==> src/rtl/nn_pkg.sv <==
// Shared fixed-point definitions for the XOR network layers.
// Contents: default data/fraction widths, the fx_t sample type, activation
// selector enum, FSM state enum, and the sat()/act() helpers that every
// layer applies to its biased sums.
package nn_pkg;

    localparam int DW_DEF   = 8;
    localparam int FRAC_DEF = 4;

    typedef logic signed [DW_DEF-1:0] fx_t;

    typedef enum int {
        ACT_IDENT = 0,
        ACT_RELU  = 1,
        ACT_HSIG  = 2
    } act_e;

    typedef enum logic [2:0] {
        ST_IDLE = 3'd0,
        ST_MAC  = 3'd1,
        ST_BIAS = 3'd2,
        ST_ACT  = 3'd3,
        ST_DONE = 3'd4
    } state_e;

    // Clamp x into the signed range of a dw-bit word.
    function automatic int sat(input int x, input int dw);
        int hi;
        int lo;
        int r;
        hi = (1 << (dw - 1)) - 1;
        lo = -(1 << (dw - 1));
        r  = x;
        if (x > hi) r = hi;
        if (x < lo) r = lo;
        return r;
    endfunction

    // Activation on a saturated sum. Hard sigmoid is a slope-1/4 line centred
    // on 0.5 and clamped to [0, 1.0] in the fixed-point format.
    function automatic int act(input int s, input int mode, input int frac);
        int r;
        int one;
        one = 1 << frac;
        r   = s;
        if (mode == int'(ACT_RELU)) begin
            r = (s < 0) ? 0 : s;
        end else if (mode == int'(ACT_HSIG)) begin
            r = (s >>> 2) + one / 2;
            if (r < 0)   r = 0;
            if (r > one) r = one;
        end
        return r;
    endfunction

endpackage

==> src/rtl/nn_output_layer_if.sv <==
// Valid/ready handshake bundle around nn_output_layer.
//   in_valid/in_ready/in_data    : activations arriving from layer0
//   out_valid/out_ready/out_data : activated results to the consumer
// master = upstream producer plus downstream consumer; slave = the layer.
interface nn_output_layer_if
    import nn_pkg::*;
#(
    parameter int N_IN  = 2,
    parameter int N_OUT = 1,
    parameter int DW    = DW_DEF
);
    logic                  in_valid;
    logic                  in_ready;
    logic [N_IN*DW-1:0]    in_data;
    logic                  out_valid;
    logic                  out_ready;
    logic [N_OUT*DW-1:0]   out_data;

    modport master (
        output in_valid, in_data, out_ready,
        input  in_ready, out_valid, out_data
    );

    modport slave (
        input  in_valid, in_data, out_ready,
        output in_ready, out_valid, out_data
    );
endinterface

==> src/rtl/nn_weight_rom.sv <==
// Constant weight table with a registered read port.
//   clk, rst : clock, asynchronous active-low reset
//   addr     : input index k
//   row      : weights w[j][addr] of every neuron j, neuron 0 in LSBs;
//              valid one cycle after addr. Out-of-range addr reads zero.
module nn_weight_rom
    import nn_pkg::*;
#(
    parameter int N_IN  = 2,
    parameter int N_OUT = 1,
    parameter int DW    = DW_DEF,
    parameter int KW    = $clog2(N_IN + 1),
    parameter logic [N_OUT*N_IN*DW-1:0] W_INIT = '0
) (
    input  logic                clk,
    input  logic                rst,
    input  logic [KW-1:0]       addr,
    output logic [N_OUT*DW-1:0] row
);
    logic [N_OUT*DW-1:0] row_d;

    always_comb begin
        // NOTE: default every combinational output first so no path leaves it unassigned (no latch).
        row_d = '0;
        if (int'(addr) < N_IN) begin
            for (int j = 0; j < N_OUT; j++) begin
                row_d[j*DW +: DW] = W_INIT[(j*N_IN + int'(addr))*DW +: DW];
            end
        end
    end

    // NOTE: the table itself is a parameter, not storage, so only the read register needs a reset.
    always_ff @(posedge clk or negedge rst) begin
        if (!rst) begin
            row <= '0;
        end else begin
            // NOTE: sequential state is updated with <= so every register samples pre-edge values.
            row <= row_d;
        end
    end

endmodule

==> src/rtl/nn_output_layer.sv <==
// Fully-connected output layer of the fixed-point XOR network.
// Accepts N_IN activations, runs one multiply-accumulate per input per cycle
// for all N_OUT neurons in parallel, adds the bias, saturates, applies the
// activation and presents the result on a valid/ready output.
//   clk  : clock, all state on posedge
//   rst  : asynchronous active-low reset
//   bus  : nn_output_layer_if.slave (in_* from layer0, out_* to consumer)
//   busy : high whenever the FSM is not idle
module nn_output_layer
    import nn_pkg::*;
#(
    parameter int N_IN  = 2,
    parameter int N_OUT = 1,
    parameter int DW    = DW_DEF,
    parameter int FRAC  = FRAC_DEF,
    parameter int ACT   = int'(ACT_HSIG),
    parameter logic [N_OUT*N_IN*DW-1:0] W_INIT = '0,
    parameter logic [N_OUT*DW-1:0]      B_INIT = '0
) (
    input  logic             clk,
    input  logic             rst,
    nn_output_layer_if.slave bus,
    output logic             busy
);
    localparam int KW = $clog2(N_IN + 1);
    localparam int AW = 2*DW + KW;

    localparam logic [2:0] S_IDLE = ST_IDLE;
    localparam logic [2:0] S_MAC  = ST_MAC;
    localparam logic [2:0] S_BIAS = ST_BIAS;
    localparam logic [2:0] S_ACT  = ST_ACT;
    localparam logic [2:0] S_DONE = ST_DONE;

    logic [2:0]             state;
    logic [KW-1:0]          k;
    logic [KW-1:0]          rom_addr;
    logic                   last_k;
    logic [N_IN*DW-1:0]     a_q;
    logic [N_OUT*DW-1:0]    w_row;
    logic signed [DW-1:0]   a_k;
    logic signed [DW-1:0]   w_jk   [N_OUT];
    logic signed [2*DW-1:0] prod   [N_OUT];
    logic signed [AW-1:0]   term   [N_OUT];
    logic signed [AW-1:0]   biased [N_OUT];
    logic signed [AW-1:0]   acc    [N_OUT];
    logic [N_OUT*DW-1:0]    act_d;
    logic [N_OUT*DW-1:0]    out_q;
    logic                   out_valid_q;

    // Row 0 is fetched while idle so it is ready on the first MAC edge; each
    // MAC edge then consumes row k and fetches row k+1.
    assign rom_addr = (state == S_MAC) ? k + KW'(1) : '0;
    assign last_k   = (int'(k) == N_IN - 1);

    nn_weight_rom #(
        .N_IN   (N_IN),
        .N_OUT  (N_OUT),
        .DW     (DW),
        .KW     (KW),
        .W_INIT (W_INIT)
    ) u_rom (
        .clk  (clk),
        .rst  (rst),
        .addr (rom_addr),
        .row  (w_row)
    );

    always_comb begin
        a_k   = a_q[DW-1:0];
        act_d = '0;
        if (int'(k) < N_IN) a_k = a_q[int'(k)*DW +: DW];
        for (int j = 0; j < N_OUT; j++) begin
            w_jk[j]   = w_row[j*DW +: DW];
            // Full-width signed product, then floor shift back to the data format.
            prod[j]   = (2*DW)'(a_k) * (2*DW)'(w_jk[j]);
            term[j]   = AW'(prod[j] >>> FRAC);
            biased[j] = AW'(sat(int'(acc[j]) + int'(signed'(B_INIT[j*DW +: DW])), DW));
            act_d[j*DW +: DW] = DW'(act(int'(acc[j]), ACT, FRAC));
        end
    end

    always_ff @(posedge clk or negedge rst) begin
        if (!rst) begin
            state       <= S_IDLE;
            k           <= '0;
            a_q         <= '0;
            out_q       <= '0;
            out_valid_q <= 1'b0;
            for (int j = 0; j < N_OUT; j++) acc[j] <= '0;
        end else begin
            case (state)
                S_IDLE: begin
                    if (bus.in_valid) begin
                        a_q   <= bus.in_data;
                        k     <= '0;
                        state <= S_MAC;
                        for (int j = 0; j < N_OUT; j++) acc[j] <= '0;
                    end
                end
                S_MAC: begin
                    for (int j = 0; j < N_OUT; j++) acc[j] <= acc[j] + term[j];
                    k <= k + KW'(1);
                    if (last_k) state <= S_BIAS;
                end
                S_BIAS: begin
                    // acc now holds the saturated, biased sum for the ACT step.
                    for (int j = 0; j < N_OUT; j++) acc[j] <= biased[j];
                    state <= S_ACT;
                end
                S_ACT: begin
                    out_q       <= act_d;
                    out_valid_q <= 1'b1;
                    state       <= S_DONE;
                end
                S_DONE: begin
                    // New input is only taken back in IDLE, never on the draining edge.
                    if (bus.out_ready) begin
                        out_valid_q <= 1'b0;
                        state       <= S_IDLE;
                    end
                end
                default: state <= S_IDLE;
            endcase
        end
    end

    assign bus.in_ready  = (state == S_IDLE);
    assign bus.out_valid = out_valid_q;
    assign bus.out_data  = out_q;
    assign busy          = (state != S_IDLE);

endmodule

==> src/flat_wrapper.sv <==
// flat-port wrapper written by rule: the top's interface ports become plain ports
module nn_output_layer_flat import nn_pkg::*;
#(
    parameter int N_IN  = 2,
    parameter int N_OUT = 1,
    parameter int DW    = DW_DEF,
    parameter int FRAC  = FRAC_DEF,
    parameter int ACT   = int'(ACT_HSIG),
    parameter logic [N_OUT*N_IN*DW-1:0] W_INIT = '0,
    parameter logic [N_OUT*DW-1:0]      B_INIT = '0
)
  (clk, rst, busy, bus_in_valid, bus_in_data, bus_out_ready, bus_in_ready, bus_out_valid, bus_out_data);
  nn_output_layer_if #(.N_IN(N_IN), .N_OUT(N_OUT), .DW(DW)) bus_i ();
  input  logic clk;
  input  logic rst;
  output logic busy;
  input wire logic [$bits(bus_i.in_valid)-1:0] bus_in_valid;
  input wire logic [$bits(bus_i.in_data)-1:0] bus_in_data;
  input wire logic [$bits(bus_i.out_ready)-1:0] bus_out_ready;
  output wire logic [$bits(bus_i.in_ready)-1:0] bus_in_ready;
  output wire logic [$bits(bus_i.out_valid)-1:0] bus_out_valid;
  output wire logic [$bits(bus_i.out_data)-1:0] bus_out_data;
  assign bus_i.in_valid = bus_in_valid;
  assign bus_i.in_data = bus_in_data;
  assign bus_i.out_ready = bus_out_ready;
  assign bus_in_ready = bus_i.in_ready;
  assign bus_out_valid = bus_i.out_valid;
  assign bus_out_data = bus_i.out_data;
  nn_output_layer #(.N_IN(N_IN), .N_OUT(N_OUT), .DW(DW), .FRAC(FRAC), .ACT(ACT), .W_INIT(W_INIT), .B_INIT(B_INIT)) u_core (.clk(clk), .rst(rst), .bus(bus_i), .busy(busy));
endmodule
==> config.mk <==
export PLATFORM = ihp-sg13g2
export DESIGN_NAME = nn_output_layer_flat
export DESIGN_NICKNAME = d
export VERILOG_FILES = /design/src/rtl/nn_pkg.sv /design/src/rtl/nn_output_layer_if.sv /design/src/rtl/nn_weight_rom.sv /design/src/rtl/nn_output_layer.sv /design/src/flat_wrapper.sv
export SDC_FILE = /design/constraint.sdc
export NUM_CORES = 1
export LEC_CHECK = 0
export ABC_AREA = 1
export BUFFER_PORTS_ARGS = -buffer_cell sg13g2_buf_2
export CAP_MARGIN = 20
export CORE_UTILIZATION = 42
export DETAILED_ROUTE_END_ITERATION = 8
export SLEW_MARGIN = 20
export SYNTH_ARGS = -nofsm -noshare
export SYNTH_HDL_FRONTEND = slang
export SYNTH_HIERARCHICAL = 1
export SYNTH_SLANG_ARGS = --single-unit
==> constraint.sdc <==
create_clock -name clk -period 3 [get_ports clk]
set_input_delay 0.45 -clock clk [delete_from_list [all_inputs] [get_ports clk]]
set_output_delay 0.45 -clock clk [all_outputs]
set_load 0.05 [all_outputs]
==> results of run 1 <==
[sequential cells by signal, summed over array words and instances, names as in the netlist]
| register | count |
|---|---|
| u_core/acc | 18 |
| u_core/a_q | 16 |
| u_core/bus.out_data | 5 |
| u_core/state | 3 |
| u_core/k | 2 |
| u_core/bus.out_valid | 1 |
[path summary, 6_finish.rpt]
check | from | end | slack, ps | depth (start not counted)
setup / recovery | u_core/state[1] | u_core/acc[15] | 1200 | 10
hold reg to reg | u_core/bus.out_data[1] | u_core/bus.out_data[1] | 280 | 2
setup reg to reg | u_core/state[1] | u_core/acc[15] | 1200 | 10
min in group asynchronous | rst | u_core/acc[3] | 490 | 1
max in group asynchronous | rst | u_core/a_q[13] | 1810 | 4
hold / removal | u_core/bus.out_data[1] | u_core/bus.out_data[1] | 280 | 2
[metrics by stage]
stage	utilization [%]	cells	hold WS (ps)	area, µm²
4_1_cts	44.4	907	289	10300
6_report	44.4	907	284	10300
5_1_grt	44.4	907	310	10300
2_1_floorplan	-	880	292	9970
3_3_place_gp	43.4	895	279	10100
3_5_place_dp	43.4	895	280	10100
[layout make-up]
| type | instances | area, µm² | share of cell area (%) |
|---|---|---|---|
| Timing Repair Buffer | 42 | 354 | 3.44 |
| Sequential cell | 45 | 2200 | 21.4 |
| Multi-Input combinational cell | 693 | 6830 | 66.4 |
| Inverter | 104 | 588 | 5.71 |
| Clock inverter | 3 | 16.3 | 0.159 |
| Clock buffer | 9 | 212 | 2.06 |
| Tie cell | 11 | 79.8 | 0.776 |
[per-layer routing]
layer | vias up | GRT usage [%]
Metal1 | 2878 | -
Metal2 | 2198 | 15.5
Metal3 | 62 | 11.4
Metal4 | 4 | 0.126
Metal5 | - | 0
[critical path: cells and delay by family, from the launching register on]
| family | cells | cell delay (ps) |
|---|---|---|
| AND/OR/NAND/NOR | 6 | 1000 |
| AO/OA/AOI/OAI | 2 | 280 |
| buffers and inverters | 2 | 200 |
| flip-flops | 1 | 180 |
==> results.py, run 1 <==
metrics = {
    "grt": {
        "grt_remaining_overflow": 0,
        "grt_max_degree": 11,
        "grtUsageTotal_pct": 6.64,
        "grt_pass1_vias": 5133,
        "antenna_found_initial": 0,
        "grt_pass1_wl_um": 28500,
    },
    "clocking": {
        "clockBufferDepth": 2,
        "cts_setup_buffers": 0,
        "cts_resized": 0,
        "numCtsBuffers": 9,
        "clk_pin_slew_ps": 30,
        "clk_latency_ps": 180,
        "cts_tree": "built",
        "clock-root-buffer": "buf_8",
        "clock-sinks": 45,
        "holdBufCountCts": 0,
        "cts_max_level": 3,
    },
    "logic_synthesis": {
        "syn_inst": 871,
        "syn_area_mm2": 0.00991,
        "ys_warn_count": 5,
        "syn_avg_cell_area_um2": 11.4,
    },
    "min_path": {
        "hold_path_class": "reg2reg",
    },
    "routing": {
        "ant_nets": 0,
        "viasPerCell": 5.67,
        "drtIter0Drc": 227,
        "wl_metal3_um": 7900,
        "dr.pass1.iters": 4,
        "wl_um": 17400,
        "drc": 0,
        "routed.top_layer": "Metal5",
        "route.metal4.wl_um": 474,
        "routedWlPerCell_um": 19.2,
        "wl_metal2_um": 8990,
        "vias": 5142,
    },
    "final_layout": {
        "fillers": 1490,
        "final_nets": 926,
        "final_common_cell": "nand2_1",
        "final_cell_mix": "nand2_1, nand3_1, inv_1, nor2_1, nand2_2",
        "syn_to_final_growth_pct": 3.85,
        "antenna_cells": 0,
        "drive_above_1_share_pct": 14.0,
    },
    "critical_path": {
        "crit_slowest_cell": "nor2_1",
        "worstSetupStartpointType": "flip-flop",
        "cp.required_ps": 3040,
        "critical_path_class": "reg2reg",
        "crit_top_cell": "nor2_1",
        "cpPeakStageDelay_ps": 320,
        "arrival_ps": 1840,
        "critPathCaptureType": "flip-flop",
        "cp_cell_sequence": "nor2_1 -> nand2_1 -> nor2_1 -> nor2_1 -> inv_1 -> nor2_1 -> inv_1 -> a21oi_1 -> nor2_1 -> a22oi_1",
        "worstPathMaxFanout": 8,
    },
    "placed_design": {
        "dpl.hpwl_um": 14500,
        "dpl_worst_slack_ps": 1030,
        "port_buffers": 27,
        "gp_congestion": 0.478,
    },
    "sta": {
        "drv_fanout": 0,
        "max_slew_margin_pct": 85.4,
        "fin_skew_ps": 3.48,
        "period_minus_slack_ps": 1800,
        "setup_tns_ps": 0,
        "finalSetupViolations": 0,
        "rsz0062_at_grt": "no",
        "layout_setup_ws_ps": 1200,
        "min_period_over_period_pct": 60.1,
        "worst_pin_slew_ps": 365,
        "fmax_mhz": 555,
        "slew_violations": 0,
        "hold_violations": 0,
    },
    "outcome": {
        "status": "finished clean",
    },
    "floorplan": {
        "die_height_um": 189,
        "ios": 31,
        "rows": 40,
        "start_util_pct": 42.8,
        "die_width_um": 189,
        "die-area_mm2": 0.0356,
        "taps": 0,
        "core-area_mm2": 0.0232,
    },
    "job": {
        "max-cap-violations": 0,
    },
}
Power of run 1 is not shown: default switching activity piles up to over one toggle a cycle in this logic, so the estimate is an artifact.
==> run 2, diff against run 1 <==
Clock period 3 ns to 1.5 ns, I/O delays scaled along.
==> run 2 against run 1 <==
Maximum frequency rose by 33%. Register-to-register slack got worse by 1100 ps. Worst hold slack got worse by 47 ps. Routed wire length rose by 3.8%. Clock skew barely moved. Global-route usage rose by 0.30 points. Sequential share of layout area fell by 0.28 points. Cell count rose by 1.3%. Design area rose by 1.3%. First-iteration DRC count rose by 9.7%. Sequential cell count did not move. Highest routed layer is now Metal4.
==> results.py, run 2 (synthesis results as in run 1) <==
metrics = {
    "final_layout": {
        "fillers": 1538,
        "antenna_cells": 0,
        "multi_input_area_mm2": 0.00685,
        "seqCellArea_mm2": 0.00220,
        "final_cell_mix": "nand2_1, nand3_1, inv_1, nor2_1, nand2_2",
        "regMostFlops": "u_core/acc",
        "final_nets": 938,
        "largest_reg_flops": 18,
        "final_common_cell": "nand2_1",
        "fin_cells": 919,
        "syn_to_final_growth_pct": 5.20,
        "drive_above_1_share_pct": 14.7,
    },
    "critical_path": {
        "cp.required_ps": 1560,
        "crit_slowest_cell": "buf_1",
        "worstSetupStartpointType": "flip-flop",
        "critPathCaptureType": "flip-flop",
        "critical_path_class": "reg2reg",
        "cp_cell_sequence": "nor2_1 -> nand2_2 -> nor2_1 -> buf_1 -> buf_1 -> mux2_1",
        "cpLargestDelayFamily": "simple AND/OR/NAND/NOR gates",
        "worstPathMaxFanout": 8,
        "crit_buf_inv": 2,
        "rrSetupSlack_ps": 140,
        "cpPeakStageDelay_ps": 240,
        "arrival_ps": 1410,
    },
    "placed_design": {
        "dp_cells": 906,
        "dpl.hpwl_um": 15100,
        "gp_congestion": 0.479,
        "port_buffers": 27,
    },
    "routing": {
        "drc": 0,
        "routedWlPerCell_um": 19.6,
        "drtIter0Drc": 249,
        "route.metal4.wl_um": 217,
        "viasPerCell": 5.75,
        "wl_metal3_um": 8230,
        "vias": 5282,
        "ant_nets": 0,
        "wl_metal2_um": 9590,
        "wl_um": 18000,
        "dr.pass1.iters": 4,
    },
    "sta": {
        "period_minus_slack_ps": 1360,
        "setup_tns_ps": 0,
        "fin_skew_ps": 3.70,
        "drv_fanout": 0,
        "hold_violations": 0,
        "slew_violations": 0,
        "max_slew_margin_pct": 85.0,
        "rsz0062_at_grt": "no",
        "finalSetupViolations": 0,
        "worst_pin_slew_ps": 377,
        "min_period_over_period_pct": 90.5,
        "fmax_mhz": 737,
    },
    "clocking": {
        "clk_latency_ps": 170,
        "numCtsBuffers": 9,
        "cts_max_level": 3,
        "cts_tree": "built",
        "clk_pin_slew_ps": 30,
        "clockBufferDepth": 2,
        "clock-root-buffer": "buf_8",
        "clock-sinks": 45,
    },
    "grt": {
        "grt_max_degree": 11,
        "grt_pass1_vias": 5366,
        "grt_pass1_wl_um": 30100,
        "grtUsageTotal_pct": 6.94,
        "grt_remaining_overflow": 0,
        "antenna_found_initial": 0,
    },
    "min_path": {
        "hold_path_class": "in2async",
    },
    "floorplan": {
        "core-area_mm2": 0.0232,
        "start_util_pct": 42.8,
        "die_width_um": 189,
        "die-area_mm2": 0.0356,
        "rows": 40,
        "die_height_um": 189,
        "ios": 31,
        "taps": 0,
    },
    "outcome": {
        "status": "finished clean",
    },
    "job": {
        "max-cap-violations": 0,
    },
}
run 2: cell type report:
class	count	area share (%)
clock buffers	9	2.04
clock inverters	3	0.157
inverters	104	5.64
multi-input cells	693	65.7
flip-flops and latches	45	21.2
tie cells	11	0.766
repair buffers	54	4.56
run 2: path summary, 6_finish.rpt:
| check | startpoint | endpoint | cells after the start |
|---|---|---|---|
| worst max-delay path | u_core/state[1] | u_core/a_q[1] | 6 |
| worst min-delay path | rst | u_core/bus.out_valid | 1 |
| min in group clk | bus_in_data[3] | u_core/a_q[3] | 2 |
| max in group asynchronous | rst | u_core/acc[17] | 3 |
| worst min register to register | u_core/bus.out_data[0] | u_core/bus.out_data[0] | 2 |
| worst max register to register | u_core/state[1] | u_core/a_q[1] | 6 |
run 2: what timing repair did:
| item | in CTS | in global routing |
|---|---|---|
| setup buffers | 0 | 1 |
| hold buffers | 0 | 0 |
| gates resized for setup | 0 | 3 |
| setup endpoints to repair | 0 | 16 |
run 2: metrics by stage:
stage	cell area, µm²	util (%)	hold WS [ps]	setup WS (ps)
after CTS	10400	44.9	232	81.1
after global routing	10400	45.0	228	30.4
after floorplan	9980	-	292	21.6
final	10400	45.0	237	143
after global placement	10200	43.9	278	49.2
after detailed placement	10200	43.9	281	101
run 2: per-layer routing:
metal	part of all wire (%)	track usage, %	vias up
Metal1	-	-	2905
Metal2	53	16.8	2316
Metal3	46	11.5	61
Metal4	1.2	0	0
Metal5	0	0	-
Power of run 2 is left out for the same reason.
